The PDK used here is IHP SG13G2 with a modified .lib file: the timing, capacitance and power values were changed, while the .lef, .gds and wire RC files are unchanged. All results below are for the modified .lib, and differ from what the original PDK gives.

`src/rtl/mod_n_counter.sv`:
```
// Free-running modulo counter over 0..MAX_VAL that never produces SKIP_VAL.
// Define MOD_N_COUNTER_ASSERT_EN to compile in simulation-only sequence checks.
module mod_n_counter #(
  parameter int LENGTH   = 4,
  parameter int MAX_VAL  = 7,
  parameter int SKIP_VAL = 4
) (
  input  logic              clk,
  input  logic              rst,
  output logic [LENGTH-1:0] counter
);

  localparam logic [LENGTH-1:0] MAX_L  = LENGTH'(MAX_VAL);
  localparam logic [LENGTH-1:0] SKIP_L = LENGTH'(SKIP_VAL);
  localparam logic [LENGTH-1:0] ONE_L  = LENGTH'(1);
  localparam logic [LENGTH-1:0] ZERO_L = {LENGTH{1'b0}};

  if ((MAX_VAL >= (1 << LENGTH)) || (SKIP_VAL < 1) || (SKIP_VAL > MAX_VAL)) begin : g_bad_params
    $fatal(1, "mod_n_counter: illegal LENGTH/MAX_VAL/SKIP_VAL combination");
  end

  logic [LENGTH-1:0] counter_d;
  logic [LENGTH-1:0] counter_q;
  logic [LENGTH-1:0] inc_s;

  // Next-count: the skipped value and anything above MAX_VAL also fall back to 0
  always_comb begin
    inc_s     = counter_q + ONE_L;
    counter_d = ZERO_L;
    if ((counter_q == SKIP_L) || (counter_q >= MAX_L)) begin
      counter_d = ZERO_L;
    end else if (inc_s == SKIP_L) begin
      counter_d = (SKIP_L == MAX_L) ? ZERO_L : (SKIP_L + ONE_L);
    end else begin
      counter_d = inc_s;
    end
  end

  // Count register with synchronous reset
  always_ff @(posedge clk) begin
    if (rst) begin
      counter_q <= ZERO_L;
    end else begin
      counter_q <= counter_d;
    end
  end

  assign counter = counter_q;

`ifdef MOD_N_COUNTER_ASSERT_EN
  mod_n_counter_chk #(
    .LENGTH   (LENGTH),
    .MAX_VAL  (MAX_VAL),
    .SKIP_VAL (SKIP_VAL)
  ) u_chk (
    .clk     (clk),
    .rst     (rst),
    .counter (counter_q)
  );
`else
`endif

endmodule

`ifdef MOD_N_COUNTER_ASSERT_EN
module mod_n_counter_chk #(
  parameter int LENGTH   = 4,
  parameter int MAX_VAL  = 7,
  parameter int SKIP_VAL = 4
) (
  input logic              clk,
  input logic              rst,
  input logic [LENGTH-1:0] counter
);

  localparam logic [LENGTH-1:0] MAX_L  = LENGTH'(MAX_VAL);
  localparam logic [LENGTH-1:0] SKIP_L = LENGTH'(SKIP_VAL);
  localparam logic [LENGTH-1:0] ONE_L  = LENGTH'(1);

  logic              seen_q;
  logic              chk_q;
  logic [LENGTH-1:0] exp_q;

  // Track whether reset has occurred and predict the next value of a plain count step
  always @(posedge clk) begin
    if (rst) begin
      seen_q <= 1'b1;
    end
    chk_q <= (seen_q === 1'b1) && !rst;
    if ((counter == MAX_L) || (counter == SKIP_L) || (counter > MAX_L)) begin
      exp_q <= {LENGTH{1'b0}};
    end else if ((counter + ONE_L) == SKIP_L) begin
      exp_q <= (SKIP_L == MAX_L) ? {LENGTH{1'b0}} : (SKIP_L + ONE_L);
    end else begin
      exp_q <= counter + ONE_L;
    end
  end

  // Range and sequence checks, active only once reset has been seen
  always @(posedge clk) begin
    if (seen_q === 1'b1) begin
      assert (counter != SKIP_L) else $error("mod_n_counter: skipped value produced");
      assert (counter <= MAX_L) else $error("mod_n_counter: value above MAX_VAL");
      if (chk_q) begin
        assert (counter == exp_q) else $error("mod_n_counter: sequence rule broken");
      end
    end
  end

endmodule
`endif

```
`config.mk`:
```
export PLATFORM = ihp-sg13g2
export DESIGN_NAME = mod_n_counter
export DESIGN_NICKNAME = d
export VERILOG_FILES = /design/src/rtl/mod_n_counter.sv
export SDC_FILE = /design/constraint.sdc
export NUM_CORES = 1
export LEC_CHECK = 0
export ABC_AREA = 1
export BUFFER_PORTS_ARGS = -buffer_cell sg13g2_buf_1
export CAP_MARGIN = 20
export CORE_AREA = 18 18 81 84
export CTS_CLUSTER_DIAMETER = 150
export DETAILED_ROUTE_END_ITERATION = 12
export DIE_AREA = 0 0 99 102
export GPL_TIMING_DRIVEN = 0
export LIB_FILES = /design/modified/sg13g2_stdcell_typ_1p20V_25C.lib
export PLACE_DENSITY = 0.3
export SYNTH_ARGS = -nofsm -noshare
export SYNTH_HDL_FRONTEND = slang
export SYNTH_HIERARCHICAL = 1
export SYNTH_SLANG_ARGS = --single-unit
```
`constraint.sdc`:
```
create_clock -name clk -period 1.5 [get_ports clk]
set_input_delay 0 -clock clk [delete_from_list [all_inputs] [get_ports clk]]
set_output_delay 0 -clock clk [all_outputs]
set_load 0.005 [all_outputs]
```
`ihp-sg13g2_excerpts/config.mk`:
```
# Excerpt of ihp-sg13g2/config.mk
# A value set with ?= is a default, which the design's own settings replace.
export DONT_USE_CELLS += \
sg13g2_lgcp_1 \
sg13g2_sighold \
sg13g2_slgcp_1 \
sg13g2_dfrbp_2
export IO_PLACER_V ?= Metal2
export IO_PLACER_H ?= Metal3
export CORE_MARGIN ?= 17.5
export PLACE_DENSITY ?= 0.65
export MIN_ROUTING_LAYER    ?= Metal2
export MAX_ROUTING_LAYER    ?= Metal5
```
`ihp-sg13g2_excerpts/tech.lef`:
```
# Excerpt of ihp-sg13g2/lef/sg13g2_tech.lef
LAYER Metal1
  TYPE ROUTING ;
  DIRECTION HORIZONTAL ;
  PITCH 0.42 ;
  WIDTH 0.16 ;
END Metal1
LAYER Metal2
  TYPE ROUTING ;
  DIRECTION VERTICAL ;
  PITCH 0.48 ;
  WIDTH 0.20 ;
END Metal2
LAYER Metal3
  TYPE ROUTING ;
  DIRECTION HORIZONTAL ;
  PITCH 0.42 ;
  WIDTH 0.20 ;
END Metal3
LAYER Metal4
  TYPE ROUTING ;
  DIRECTION VERTICAL ;
  PITCH 0.48 ;
  WIDTH 0.20 ;
END Metal4
LAYER Metal5
  TYPE ROUTING ;
  DIRECTION HORIZONTAL ;
  PITCH 0.42 ;
  WIDTH 0.20 ;
END Metal5
# Excerpt of ihp-sg13g2/lef/sg13g2_stdcell.lef
SITE CoreSite
  CLASS CORE ;
  SIZE 0.48 BY 3.78 ;
END CoreSite
```
`ihp-sg13g2_excerpts/setRC.tcl`:
```
# Excerpt of ihp-sg13g2/setRC.tcl
# Resistance in kohm and capacitance in pF, per um of wire. Final timing uses extracted values instead.
set_layer_rc -layer Metal2 -resistance 2.53519E-03 -capacitance 1.69121E-04
set_layer_rc -layer Metal3 -resistance 1.54329E-03 -capacitance 1.82832E-04
set_layer_rc -layer Metal4 -resistance 6.31424E-04 -capacitance 1.66454E-04
set_layer_rc -layer Metal5 -resistance 6.84051E-04 -capacitance 8.57431E-05
set_wire_rc -signal -resistance 2.07259E-03 -capacitance 1.73072E-04
set_wire_rc -clock -resistance 2.48603E-03 -capacitance 1.44812E-04
```
`ihp-sg13g2_excerpts/modified/cells.lib`:
```
/* modified .lib (not the original values) */
/* An excerpt, not the whole library; the values are the modified ones that the flow read. It holds,
   for a selection of cell families, the type with the most instances after synthesis of the first
   run. Some cells of the worst setup path after synthesis of the first run are included. Some of
   that path's arcs have their delay table, with only the index points near the path's slews and
   loads. The other tables are samples, cut to their first index points. Everything else is left
   out. */
/* /design/modified/sg13g2_stdcell_typ_1p20V_25C.lib (modified) */
library (sg13g2_stdcell_typ_1p20V_25C) {
  delay_model : table_lookup;
  capacitive_load_unit (1,pf);
  leakage_power_unit : "1pW";
  time_unit : "1ns";
  voltage_unit : "1V";
  nom_voltage : 1.2;
  power_lut_template (POWER_7x7ds1) {
    variable_1 : input_transition_time;
    variable_2 : total_output_net_capacitance;
  }
  lu_table_template (TIMING_DELAY_7x7ds1) {
    variable_1 : input_net_transition;
    variable_2 : total_output_net_capacitance;
  }
  power_lut_template (passive_POWER_7x1ds1) {
    variable_1 : input_transition_time;
  }
  cell (sg13g2_a21oi_1) {
    area : 9.072;
    cell_leakage_power : 75.5548;
    pin (Y) {
      direction : "output";
      function : "!((A1*A2)+B1)";
      timing () {
        related_pin : "A1";
        timing_sense : negative_unate;
        timing_type : combinational;
        cell_fall (TIMING_DELAY_7x7ds1) {
          index_1 ("0.0186, 0.0966, 0.174");
          index_2 ("0.001, 0.0234");
          values ( \
            "0.055677, 0.189331", \
            "0.096772, 0.248565", \
            "0.122481, 0.300663" \
          );
        }
      }
    }
    pin (A1) {
      direction : "input";
      capacitance : 0.0036167;
      rise_capacitance : 0.0035831;
      fall_capacitance : 0.0036503;
    }
    pin (A2) {
      direction : "input";
      capacitance : 0.00365939;
      rise_capacitance : 0.00371498;
      fall_capacitance : 0.00360379;
    }
    pin (B1) {
      direction : "input";
      capacitance : 0.00345395;
      rise_capacitance : 0.00353856;
      fall_capacitance : 0.00336935;
    }
  }
  cell (sg13g2_dfrbpq_1) {
    area : 48.9888;
    cell_leakage_power : 484.99;
    pin (Q) {
      direction : "output";
      function : "IQ";
      timing () {
        related_pin : "CLK";
        timing_sense : non_unate;
        timing_type : rising_edge;
        cell_rise (TIMING_DELAY_7x7ds1) {
          index_1 ("0.0186, 0.0966");
          index_2 ("0.0234, 0.039");
          values ( \
            "0.303532, 0.362875", \
            "0.355792, 0.415294" \
          );
        }
      }
    }
    pin (CLK) {
      direction : "input";
      capacitance : 0.0034898;
      rise_capacitance : 0.00374138;
      fall_capacitance : 0.00319628;
      internal_power () {
        rise_power (passive_POWER_7x1ds1) {
          index_1 ("0.0186, 0.0966, 0.174");
          values ( \
            "0.00872697, 0.0084218, 0.00844265" \
          );
        }
      }
    }
    pin (D) {
      direction : "input";
      capacitance : 0.00178872;
      rise_capacitance : 0.00177601;
      fall_capacitance : 0.00180145;
    }
    pin (RESET_B) {
      direction : "input";
      capacitance : 0.00640919;
      rise_capacitance : 0.0064217;
      fall_capacitance : 0.00639876;
    }
    ff (IQ,IQN) {
      clear : "RESET_B'";
      clocked_on : "CLK";
      next_state : "D";
    }
  }
  cell (sg13g2_inv_4) {
    area : 10.8864;
    cell_leakage_power : 340.051;
    pin (Y) {
      direction : "output";
      function : "!(A)";
      timing () {
        related_pin : "A";
        timing_sense : negative_unate;
        timing_type : combinational;
        cell_rise (TIMING_DELAY_7x7ds1) {
          index_1 ("0.0186, 0.0966");
          index_2 ("0.001, 0.0936");
          values ( \
            "0.0147048, 0.0742804", \
            "0.0273381, 0.111605" \
          );
        }
      }
      internal_power () {
        related_pin : "A";
        rise_power (POWER_7x7ds1) {
          index_1 ("0.0186, 0.0966, 0.174");
          index_2 ("0.001, 0.0936");
          values ( \
            "0.0054441, 0.00796167", \
            "0.00582583, 0.00663627", \
            "0.00679393, 0.00643185" \
          );
        }
      }
    }
    pin (A) {
      direction : "input";
      capacitance : 0.00987457;
      rise_capacitance : 0.0100516;
      fall_capacitance : 0.00969742;
    }
  }
  cell (sg13g2_nor2_1) {
    area : 7.2576;
    cell_leakage_power : 53.9003;
    pin (Y) {
      direction : "output";
      function : "!(A+B)";
      internal_power () {
        related_pin : "B";
        rise_power (POWER_7x7ds1) {
          index_1 ("0.0186, 0.0966");
          index_2 ("0.001, 0.0234, 0.039");
          values ( \
            "0.00218997, 0.00259958, 0.00260204", \
            "0.00210819, 0.00235125, 0.00238608" \
          );
        }
      }
    }
    pin (A) {
      direction : "input";
      capacitance : 0.00392248;
      rise_capacitance : 0.00388571;
      fall_capacitance : 0.00395924;
    }
    pin (B) {
      direction : "input";
      capacitance : 0.00376559;
      rise_capacitance : 0.00386067;
      fall_capacitance : 0.00367049;
    }
  }
  cell (sg13g2_nor3_1) {
    area : 9.072;
    pin (Y) {
      direction : "output";
      function : "!(A+B+C)";
      timing () {
        related_pin : "B";
        timing_sense : negative_unate;
        timing_type : combinational;
        cell_rise (TIMING_DELAY_7x7ds1) {
          index_1 ("0.0966, 0.174");
          index_2 ("0.001, 0.0234");
          values ( \
            "0.0916588, 0.283949", \
            "0.106802, 0.308876" \
          );
        }
      }
    }
    pin (A) {
      direction : "input";
      capacitance : 0.00388416;
      rise_capacitance : 0.00383147;
      fall_capacitance : 0.00393685;
    }
    pin (B) {
      direction : "input";
      capacitance : 0.00389872;
      rise_capacitance : 0.00388632;
      fall_capacitance : 0.00391113;
    }
    pin (C) {
      direction : "input";
      capacitance : 0.0037394;
      rise_capacitance : 0.00383927;
      fall_capacitance : 0.00363953;
    }
  }
  cell (sg13g2_tiehi) {
    area : 7.2576;
    cell_leakage_power : 58.6468;
    pin (L_HI) {
      direction : "output";
      function : "1";
    }
  }
}
```
# results with the modified .lib
# [Use of the excerpt's cells after synthesis of the first run]
[synth_cell_usage] cell_type="dfrbpq_1" n=4 total_area_um2=196.0
[synth_cell_usage] cell_type="nor2_1" n=3 total_area_um2=21.8
[synth_cell_usage] cell_type="inv_4" n=2 total_area_um2=21.8
[synth_cell_usage] cell_type="nor3_1" n=2 total_area_um2=18.1
[synth_cell_usage] cell_type="a21oi_1" n=1 total_area_um2=9.1
[synth_cell_usage] cell_type="tiehi" n=1 total_area_um2=7.3
[synth_cell_usage] cell_type="types not in the excerpt (5)" n=8 total_area_um2=81.6
[synth_cell_usage] cell_type="total" n=21 total_area_um2=355.6

# [Cell delays on the worst setup path before layout of the first run]
# OpenSTA, ideal clock, no wires.
[synth_path_start] path_type="reg2reg" launch_clk_at_ns=0.0000
[synth_arcs] cell_type="dfrbpq_1" arc="CLK -> Q" edges="rise -> rise" in_slew_ns=0.0000 load_cap_pF=0.0290 cell_delay_ns=0.3124 out_arrival_ns=0.3124
[synth_arcs] cell_type="a21oi_1" arc="A1 -> Y" edges="rise -> fall" in_slew_ns=0.1721 load_cap_pF=0.0039 cell_delay_ns=0.1449 out_arrival_ns=0.4574
[synth_arcs] cell_type="nor3_1" arc="B -> Y" edges="fall -> rise" in_slew_ns=0.0982 load_cap_pF=0.0018 cell_delay_ns=0.0986 out_arrival_ns=0.5560
[synth_path_end] arrival_time_ns=0.5560 required_time_ns=1.3207 slack_ns=0.7647

# results with the modified .lib
==> results of run 1 <==
## worst register-to-register path: cells and delay by family, from the launching register on
family	cells	stage delay [ps]
compound gates	1	160
flops	1	340
simple gates	1	120
## final cells by class
class / instances / area [sq um] / area share
tie: 5 / 36.3 / 0.0823
inverter: 4 / 32.7 / 0.0741
sequential: 4 / 196 / 0.444
clock buffer: 3 / 27.2 / 0.0617
timing repair buffer: 5 / 36.3 / 0.0823
multi-input combinational: 11 / 112 / 0.255
## routing by layer
metal	part of all wire	vias up	track usage
Metal1	-	84	-
Metal5	0	-	0
Metal2	0.67	47	0.0348
Metal3	0.32	2	0.0100
Metal4	0.0051	0	0
## kinds of logic (layout without fill, tap and decap cells)
kind of cell           count (synthesis)  count (layout)  synth area share
and+or+nand+nor                       10              10             0.291
buffers and inverters                  4              12            0.0918
AOI/OAI and AO/OA                      1               1            0.0255
other                                  2               5            0.0408
DFF                                    4               4             0.551
## per-stage QoR
stage	power [mW]	util
4_1_cts	0.203	0.110
3_3_place_gp	0.133	0.103
5_1_grt	0.212	0.110
3_5_place_dp	0.133	0.103
2_1_floorplan	0.128	-
6_report	0.200	0.110
## Yosys cell counts (all sizes together)
cell type / n / area, sq um
nor2b: 1 / 9.07
nor2: 5 / 43.5
tiehi: 1 / 7.26
inv: 4 / 32.7
nor3: 4 / 50.8
a21oi: 1 / 9.07
tielo: 1 / 7.26
dfrbpq: 4 / 196
## worst paths after layout
path / startpoint / end / slack (ps) / cells after the start
worst max-delay path: counter[0] / counter[2] / 690 / 2
worst min-delay path: rst / counter[1] / 100 / 4
worst max register to register: counter[0] / counter[2] / 690 / 2
worst min register to register: counter[2] / counter[2] / 480 / 2
## power groups by stage
stage / clock network [mW] / logic [mW] / registers [mW]
after floorplan: 0 / 0.00766 / 0.121
after global placement: 0 / 0.0115 / 0.121
final: 0.0683 / 0.0111 / 0.120
after global routing: 0.0785 / 0.0129 / 0.121
after CTS: 0.0711 / 0.0114 / 0.120
after detailed placement: 0 / 0.0114 / 0.121
==> reports/qor.tcl, run 1 <==
set qor(outcome) {finished clean}
set qor(synth.ff_latch_count) 4
set qor(hpwl_microns) 490
set qor(placeableCoreArea_sq_mm) 0.00401
set qor(drt-vias-per-instance) 4.16
set qor(max_flop_register) {counter}
set qor(critical_path_class) {flip-flop to flip-flop}
set qor(final_cell_mix) {sg13g2_buf_1, sg13g2_dfrbpq_1, sg13g2_tiehi}
set qor(rsz0062_at_grt) {false}
set qor(layout_top_registers) {counter x4}
set qor(drc) 0
set qor(accumulated_negative_setup_slack_ps) 0
set qor(fp.dieW_microns) 99
set qor(grt_antenna_before_repair) 0
set qor(fraction_of_final_layout_cells_with_drive_strength_greater_than_1) 0.281
set qor(start_util) 0.0887
set qor(worst_path_largest_cell_delay_ps) 340
set qor(critical_path.n_buffers_inverters) 0
set qor(htreeDepth) 1
set qor(seq_area_frac_synth) 0.551
set qor(final-max-slew-violation-count) 0
set qor(crit_end_element) {flip-flop}
set qor(setup_viol) 0
set qor(nets) 36
set qor(share_seq_of_total_power) 0.602
set qor(instances_no_fill) 32
set qor(cts_inserted_buffers) 3
set qor(rows) 17
set qor(hold_slack_ps) 104
set qor(min-delay-path-class) {input port to flip-flop}
set qor(grt_overflow_total) 0
set qor(power.share.switching) 0.204
set qor(crit_chain) {a21oi_1 -> nor3_1}
set qor(first_global_vias) 141
set qor(cts.sinks) 4
set qor(clock.fmax_ghz) 1.24
set qor(postCtsResizedCells) 0
set qor(routed_wl_per_cell_microns) 18.3
set qor(crit_path_start_kind) {flip-flop}
set qor(final_antenna_net_count) 0
set qor(gpl.final_weighted_congestion) 0.439
set qor(cts-root-buf) {sg13g2_buf_2}
set qor(total_leakage_power_nw) 222
set qor(critical_path_peak_fanout) 5
set qor(comb_power_share) 0.056
set qor(ioPinCount) 6
set qor(tapcell.inserted) 0
set qor(hold_buffers) 0
set qor(pin_count_of_the_biggest_net_entering_global_routing) 6
set qor(drt-metal2-wl_microns) 393
set qor(ratio_of_total_power_to_cell_area_mw_per_mm2) 453
set qor(synthesis.yosys.warnings) 3
set qor(clock_power_share) 0.342
set qor(synthDistinctLibCells) 11
set qor(max_slew_margin) 0.925
set qor(preCtsSetupSlack_ps) 719
set qor(cts_setup_buffers) 0
set qor(die_y_microns) 102
set qor(switching_power_mw) 0.0407
set qor(synth.avg_cell_area_sq_um) 16.9
set qor(gr-usage-all-layers) 0.0105
set qor(detailed_place.area_sq_um) 414
set qor(timing_worst_slew_pin_value_ps) 187
set qor(vias) 133
set qor(timing.final.hold_violations) 0
set qor(internal_portion_of_total_power_mw) 0.159
set qor(detail_route.iter0.violations) 19
set qor(postRouteWirelength_microns) 587
set qor(vdd_ir_drop_max_mv) 0.523
set qor(max_cap_viol_count) 0
set qor(firstDrtPassIters) 2
set qor(place.port_buffers) 5
set qor(clkSlewWorstSetupHoldPaths_ps) 30
set qor(clockBufferDepth) 2
set qor(cpMaxStageDelayCell) {sg13g2_dfrbpq_1}
set qor(finClkSkew_ps) 1.17
set qor(metal4WireLength_microns) 3
set qor(required_ps) 1430
set qor(insertedDiodeCount) 0
set qor(final_critical_path_setup_slack_ps) 693
set qor(grt_first_pass_wirelength_microns) 964
set qor(synth_cells) 21
set qor(critical_path_arrival_ps) 740
set qor(max_fanout_violation_count) 0
set qor(worst_skew_pair_latency_ps) 120
set qor(finalWorstPathRequiredPeriod_ps) 807
set qor(fillerInstances) 315
set qor(fin_crit_sh) 0.538
set qor(final_common_cell) {sg13g2_buf_1}
set qor(dieArea_sq_mm) 0.0101
set qor(path_delay_family) {flip-flops}
set qor(tritoncts) {done}
set qor(syn-cell-area_sq_um) 356
set qor(syn2layout_area_growth_pct) 24.0
set qor(largest_register_ffs) 4
set qor(finalInstanceArea_sq_um) 441
set qor(count_of_placed_standard_cells_including_taps) 29
set qor(wl_metal3_microns) 190
Power figures use the tool's default switching activity.
==> inputs of run 2 (changes only) <==
==> constraint.sdc (replaced) <==
create_clock -name clk -period 0.8 [get_ports clk]
set_input_delay 0 -clock clk [delete_from_list [all_inputs] [get_ports clk]]
set_output_delay 0 -clock clk [all_outputs]
set_load 0.005 [all_outputs]
# results with the modified .lib
==> run 2 against run 1 <==
Largest cell class unchanged. Sequential cell count stayed put. Largest power group unchanged. Via count is the same. Sequential share of layout area is 0.45 points higher. Core utilization increased by 0.091 points. Global-route usage about the same. Die area is the same. Maximum frequency rose by 10%. Hold slack better by 0.67 ps. Design area is 0.82% higher. First-iteration DRC count decreased by 5.3%.
==> reports/qor.tcl, run 2 (synthesis gave the netlist of run 1 again) <==
set qor(outcome) {finished clean}
set qor(largest_register_ffs) 4
set qor(grt_antenna_before_repair) 0
set qor(min-delay-path-class) {input port to flip-flop}
set qor(hold_buffers) 0
set qor(timing.hold.worst_path_depth) 4
set qor(ioPinCount) 6
set qor(worstReg2RegStart) {counter[0]}
set qor(grt_overflow_total) 0
set qor(htreeDepth) 1
set qor(max_cap_viol_count) 0
set qor(drt-vias-per-instance) 4.16
set qor(vdd_ir_drop_max_mv) 2.29
set qor(cts-root-buf) {sg13g2_buf_2}
set qor(accumulated_negative_setup_slack_ps) 0
set qor(crit_end_element) {flip-flop}
set qor(critical_path_peak_fanout) 5
set qor(start_util) 0.0887
set qor(timing.rr.end) {counter[2]}
set qor(metal4WireLength_microns) 3
set qor(hpwl_microns) 490
set qor(timing.final.hold_violations) 0
set qor(drc) 0
set qor(required_ps) 730
set qor(final_common_cell) {sg13g2_buf_1}
set qor(setup_viol) 0
set qor(regToRegSetupSlack_ps) 70
set qor(clock.fmax_ghz) 1.37
set qor(finClkSkew_ps) 1.14
set qor(top_layer_used) {Metal4}
set qor(max_flop_register) {counter}
set qor(placeableCoreArea_sq_mm) 0.00401
set qor(wl_metal3_microns) 191
set qor(reg2regPathDepth) 2
set qor(worst_skew_pair_latency_ps) 120
set qor(path_delay_family) {flip-flops}
set qor(tritoncts) {done}
set qor(clockBufferDepth) 2
set qor(critical_path_class) {flip-flop to flip-flop}
set qor(fillerInstances) 314
set qor(detailed_place.area_sq_um) 414
set qor(routed_wl_per_cell_microns) 18.5
set qor(hold-path-endpoint) {counter[1]}
set qor(vias) 133
set qor(worst_path_largest_cell_delay_ps) 300
set qor(timing_worst_slew_pin_value_ps) 120
set qor(rsz0062_at_grt) {false}
set qor(cpMaxStageDelayCell) {sg13g2_dfrbpq_2}
set qor(grt_first_pass_wirelength_microns) 979
set qor(final-max-slew-violation-count) 0
set qor(dieArea_sq_mm) 0.0101
set qor(syn2layout_area_growth_pct) 25.0
set qor(detail_route.iter0.violations) 18
set qor(place.port_buffers) 5
set qor(cts.sinks) 4
set qor(insertedDiodeCount) 0
set qor(final_antenna_net_count) 0
set qor(cts_inserted_buffers) 3
set qor(firstDrtPassIters) 2
set qor(crit_path_start) {counter[0]}
set qor(fp.dieW_microns) 99
set qor(finalWorstPathRequiredPeriod_ps) 731
set qor(fraction_of_final_layout_cells_with_drive_strength_greater_than_1) 0.344
set qor(drt-metal2-wl_microns) 396
set qor(final_cell_mix) {sg13g2_buf_1, sg13g2_tiehi, sg13g2_nor2_1, sg13g2_buf_2}
set qor(gpl.final_weighted_congestion) 0.439
set qor(postRouteWirelength_microns) 591
set qor(die_y_microns) 102
set qor(max_slew_margin) 0.952
set qor(gr-usage-all-layers) 0.0107
set qor(crit_chain) {a21oi_1 -> nor3_1}
set qor(worstHoldStart) {rst}
set qor(max_fanout_violation_count) 0
set qor(first_global_vias) 141
set qor(total_leakage_power_nw) 222
set qor(crit_path_start_kind) {flip-flop}
set qor(critical_path.n_buffers_inverters) 0
set qor(pin_count_of_the_biggest_net_entering_global_routing) 6
set qor(layout_top_registers) {counter x4}
set qor(nets) 36
set qor(tapcell.inserted) 0
set qor(fin_crit_sh) 0.913
set qor(critical_path_arrival_ps) 660
set qor(ratio_of_total_power_to_cell_area_mw_per_mm2) 845
set qor(rows) 17
set qor(clkSlewWorstSetupHoldPaths_ps) 30
set qor(finalInstanceArea_sq_um) 445
[run 2: layout make-up]
type	count	area [sq um]	share of cell area
clock buffer	3	27.2	0.0612
inverter	4	32.7	0.0735
multi-input combinational	11	112	0.253
sequential	4	200	0.449
tie	5	36.3	0.0816
timing repair buffer	5	36.3	0.0816
[run 2: power by group]
group	total (mW)	internal, mW	switching, mW
clock network	0.128	0.0704	0.0573
registers	0.227	0.220	0.00660
logic	0.0208	0.00816	0.0126
[run 2: metal layers]
layer | track usage | vias to the layer above
Metal4 | 0 | 0
Metal2 | 0.0353 | 48
Metal3 | 0.0104 | 2
Metal5 | 0 | -
Metal1 | - | 83
[run 2: worst max-delay path by stage]
stage                     cells past startpoint  slack, ps         end
final                                         2         70  counter[2]
after CTS                                     2         20  counter[2]
after global placement                        2        -20  counter[2]
after detailed placement                      2         20  counter[2]
after floorplan                               2         60  counter[2]
after global routing                          4          5  counter[0]
[run 2: worst register-to-register path, stage by stage (launching register included)]
cell,delay (ps)
sg13g2_dfrbpq_2,300
sg13g2_a21oi_1,130
sg13g2_nor3_1,120
[run 2: per-stage QoR]
stage | util | hold slack (ps) | worst slack (ps) | total power, mW | cells
2_1_floorplan | - | 148 | 64.7 | 0.241 | 24
3_3_place_gp | 0.103 | 234 | -19.4 | 0.249 | 29
3_5_place_dp | 0.103 | 232 | 18.6 | 0.249 | 29
4_1_cts | 0.110 | 103 | 16.7 | 0.381 | 32
5_1_grt | 0.111 | 108 | 5.46 | 0.399 | 32
6_report | 0.111 | 105 | 69.4 | 0.375 | 32
[run 2: what timing repair did]
action	CTS	global route
gates resized for setup	1	1
setup endpoints to repair	1	2
setup buffers	0	0
==> inputs of run 3 (changes only) <==
--- a/config.mk
+++ b/config.mk
@@ -6,9 +6,11 @@
 export NUM_CORES = 1
 export LEC_CHECK = 0
 export ABC_AREA = 1
+export ABC_CLOCK_PERIOD_IN_PS = 800
 export BUFFER_PORTS_ARGS = -buffer_cell sg13g2_buf_1
 export CAP_MARGIN = 20
 export CORE_AREA = 18 18 81 84
+export CTS_BUF_LIST = sg13g2_buf_16
 export CTS_CLUSTER_DIAMETER = 150
 export DETAILED_ROUTE_END_ITERATION = 12
 export DIE_AREA = 0 0 99 102
# results with the modified .lib
==> run 3 against run 2 <==
Worst setup slack improved by 13 ps. Combinational power about the same. Power increased by 140%. Via count decreased by 0.75%. Sequential power about the same. Critical path type unchanged. Highest routed layer is now Metal3.
==> reports/qor.tcl, run 3 (synthesis gave the netlist of run 1 again) <==
set qor(finalInstanceArea_sq_um) 553
set qor(start_util) 0.0887
set qor(pin_count_of_the_biggest_net_entering_global_routing) 6
set qor(cts_setup_buffers) 0
set qor(rows) 17
set qor(grt_first_pass_wirelength_mm) 1.03
set qor(ioPinCount) 6
set qor(final-max-slew-violation-count) 0
set qor(ratio_of_total_power_to_cell_area_mw_per_mm2) 1600
set qor(postRouteWirelength_microns) 604
set qor(first_global_vias) 145
set qor(grt_antenna_before_repair) 0
set qor(required_ps) 720
set qor(detail_route.iter0.violations) 7
set qor(die_y_microns) 102
set qor(detailed_place.area_sq_um) 414
set qor(regToRegSetupSlack_ps) 80
set qor(critical_path_arrival_ps) 630
set qor(max_fanout_violation_count) 0
set qor(rsz0062_at_grt) {false}
set qor(largest_register_ffs) 4
set qor(gr-usage-all-layers) 0.0122
set qor(placeableCoreArea_sq_mm) 0.00401
set qor(critical_path_class) {flip-flop to flip-flop}
set qor(total_leakage_power_nw) 218
set qor(drc) 0
set qor(worst_skew_pair_latency_ps) 100
set qor(grt_overflow_total) 0
set qor(cts-root-buf) {sg13g2_buf_16}
set qor(max_slew_margin) 0.953
set qor(finalWorstPathRequiredPeriod_ps) 717
set qor(cts_inserted_buffers) 3
set qor(outcome) {finished clean}
set qor(cts.sinks) 4
set qor(hpwl_microns) 490
set qor(hold_buffers) 0
set qor(crit_path_start) {counter[0]}
set qor(clock.fmax_ghz) 1.39
set qor(fillerInstances) 305
set qor(accumulated_negative_setup_slack_ps) 0
set qor(place.port_buffers) 5
set qor(max_flop_register) {counter}
set qor(critical_path_peak_fanout) 5
set qor(worstReg2RegStart) {counter[0]}
set qor(tritoncts) {done}
set qor(crit_path_start_kind) {flip-flop}
set qor(timing.final.hold_violations) 0
set qor(clockBufferDepth) 2
set qor(total_power_mw) 0.884
set qor(final_common_cell) {sg13g2_buf_1}
set qor(timing.rr.end) {counter[2]}
set qor(timing_worst_slew_pin_value_ps) 118
set qor(gpl.final_weighted_congestion) 0.439
set qor(max_cap_viol_count) 0
set qor(fraction_of_final_layout_cells_with_drive_strength_greater_than_1) 0.344
set qor(clkSlewWorstSetupHoldPaths_ps) 10
set qor(routed_wl_per_cell_microns) 18.9
set qor(reg2regPathDepth) 2
set qor(dieArea_sq_mm) 0.0101
set qor(finClkSkew_ps) 0.178
set qor(vdd_ir_drop_max_mv) 4.49
set qor(htreeDepth) 1
set qor(final_cell_mix) {sg13g2_buf_1, sg13g2_tiehi, sg13g2_nor2_1, sg13g2_buf_16}
set qor(crit_end_element) {flip-flop}
set qor(fp.dieW_microns) 99
set qor(syn2layout_area_growth_pct) 55.6
set qor(min-delay-path-class) {input port to flip-flop}
set qor(vias) 132
set qor(nets) 36
set qor(setup_viol) 0
set qor(final_antenna_net_count) 0
set qor(insertedDiodeCount) 0
set qor(tapcell.inserted) 0
set qor(layout_top_registers) {counter x4}
set qor(drt-vias-per-instance) 4.13
set qor(setup.worst_path.end) {counter[2]}
set qor(firstDrtPassIters) 2
set qor(fin_crit_sh) 0.897
run 3: where the power goes:
part	internal, mW	switching (mW)
Sequential	0.221	0.00668
Combinational	0.00816	0.0126
Clock	0.522	0.113
Total	0.751	0.133
run 3: layout make-up:
type | instances | area, sq um | share of cell area
Timing Repair Buffer | 5 | 36.3 | 0.0656
Clock buffer | 3 | 136 | 0.246
Tie cell | 5 | 36.3 | 0.0656
Inverter | 4 | 32.7 | 0.0590
Sequential cell | 4 | 200 | 0.361
Multi-Input combinational cell | 11 | 112 | 0.203
run 3: metrics by stage:
stage,std cells,setup slack (ps),util,hold slack [ps]
detailed placement,29,18.6,0.103,232
floorplan,24,64.7,-,148
global route,32,14.6,0.138,137
finish,32,82.6,0.138,122
global placement,29,-19.4,0.103,234
CTS,32,23.8,0.138,123
run 3: routing by layer:
| metal | global-route usage | wire (microns) | part of all wire |
|---|---|---|---|
| Metal5 | 0 | 0 | 0 |
| Metal4 | 0 | 0 | 0 |
| Metal3 | 0.0149 | 199 | 0.33 |
| Metal2 | 0.0362 | 405 | 0.67 |
run 3: worst min-delay path by stage:
stage	slack, ps	depth (start not counted)	from	end
6_report	120	4	rst	counter[1]
5_1_grt	140	4	rst	counter[1]
4_1_cts	120	4	rst	counter[1]
3_5_place_dp	230	4	rst	counter[1]
3_3_place_gp	230	4	rst	counter[1]
2_1_floorplan	150	3	rst	counter[1]
run 3: repair_timing:
item | CTS | global route
resized for setup | 1 | 1
setup endpoints to repair | 1 | 2
pin swaps | 0 | 0
endpoints found under the hold margin | 0 | 0
run 3: worst max-delay path, cell delays in order, from the launching register on:
cell,delay [ps]
sg13g2_dfrbpq_2,300
sg13g2_a21oi_1,130
sg13g2_nor3_1,110
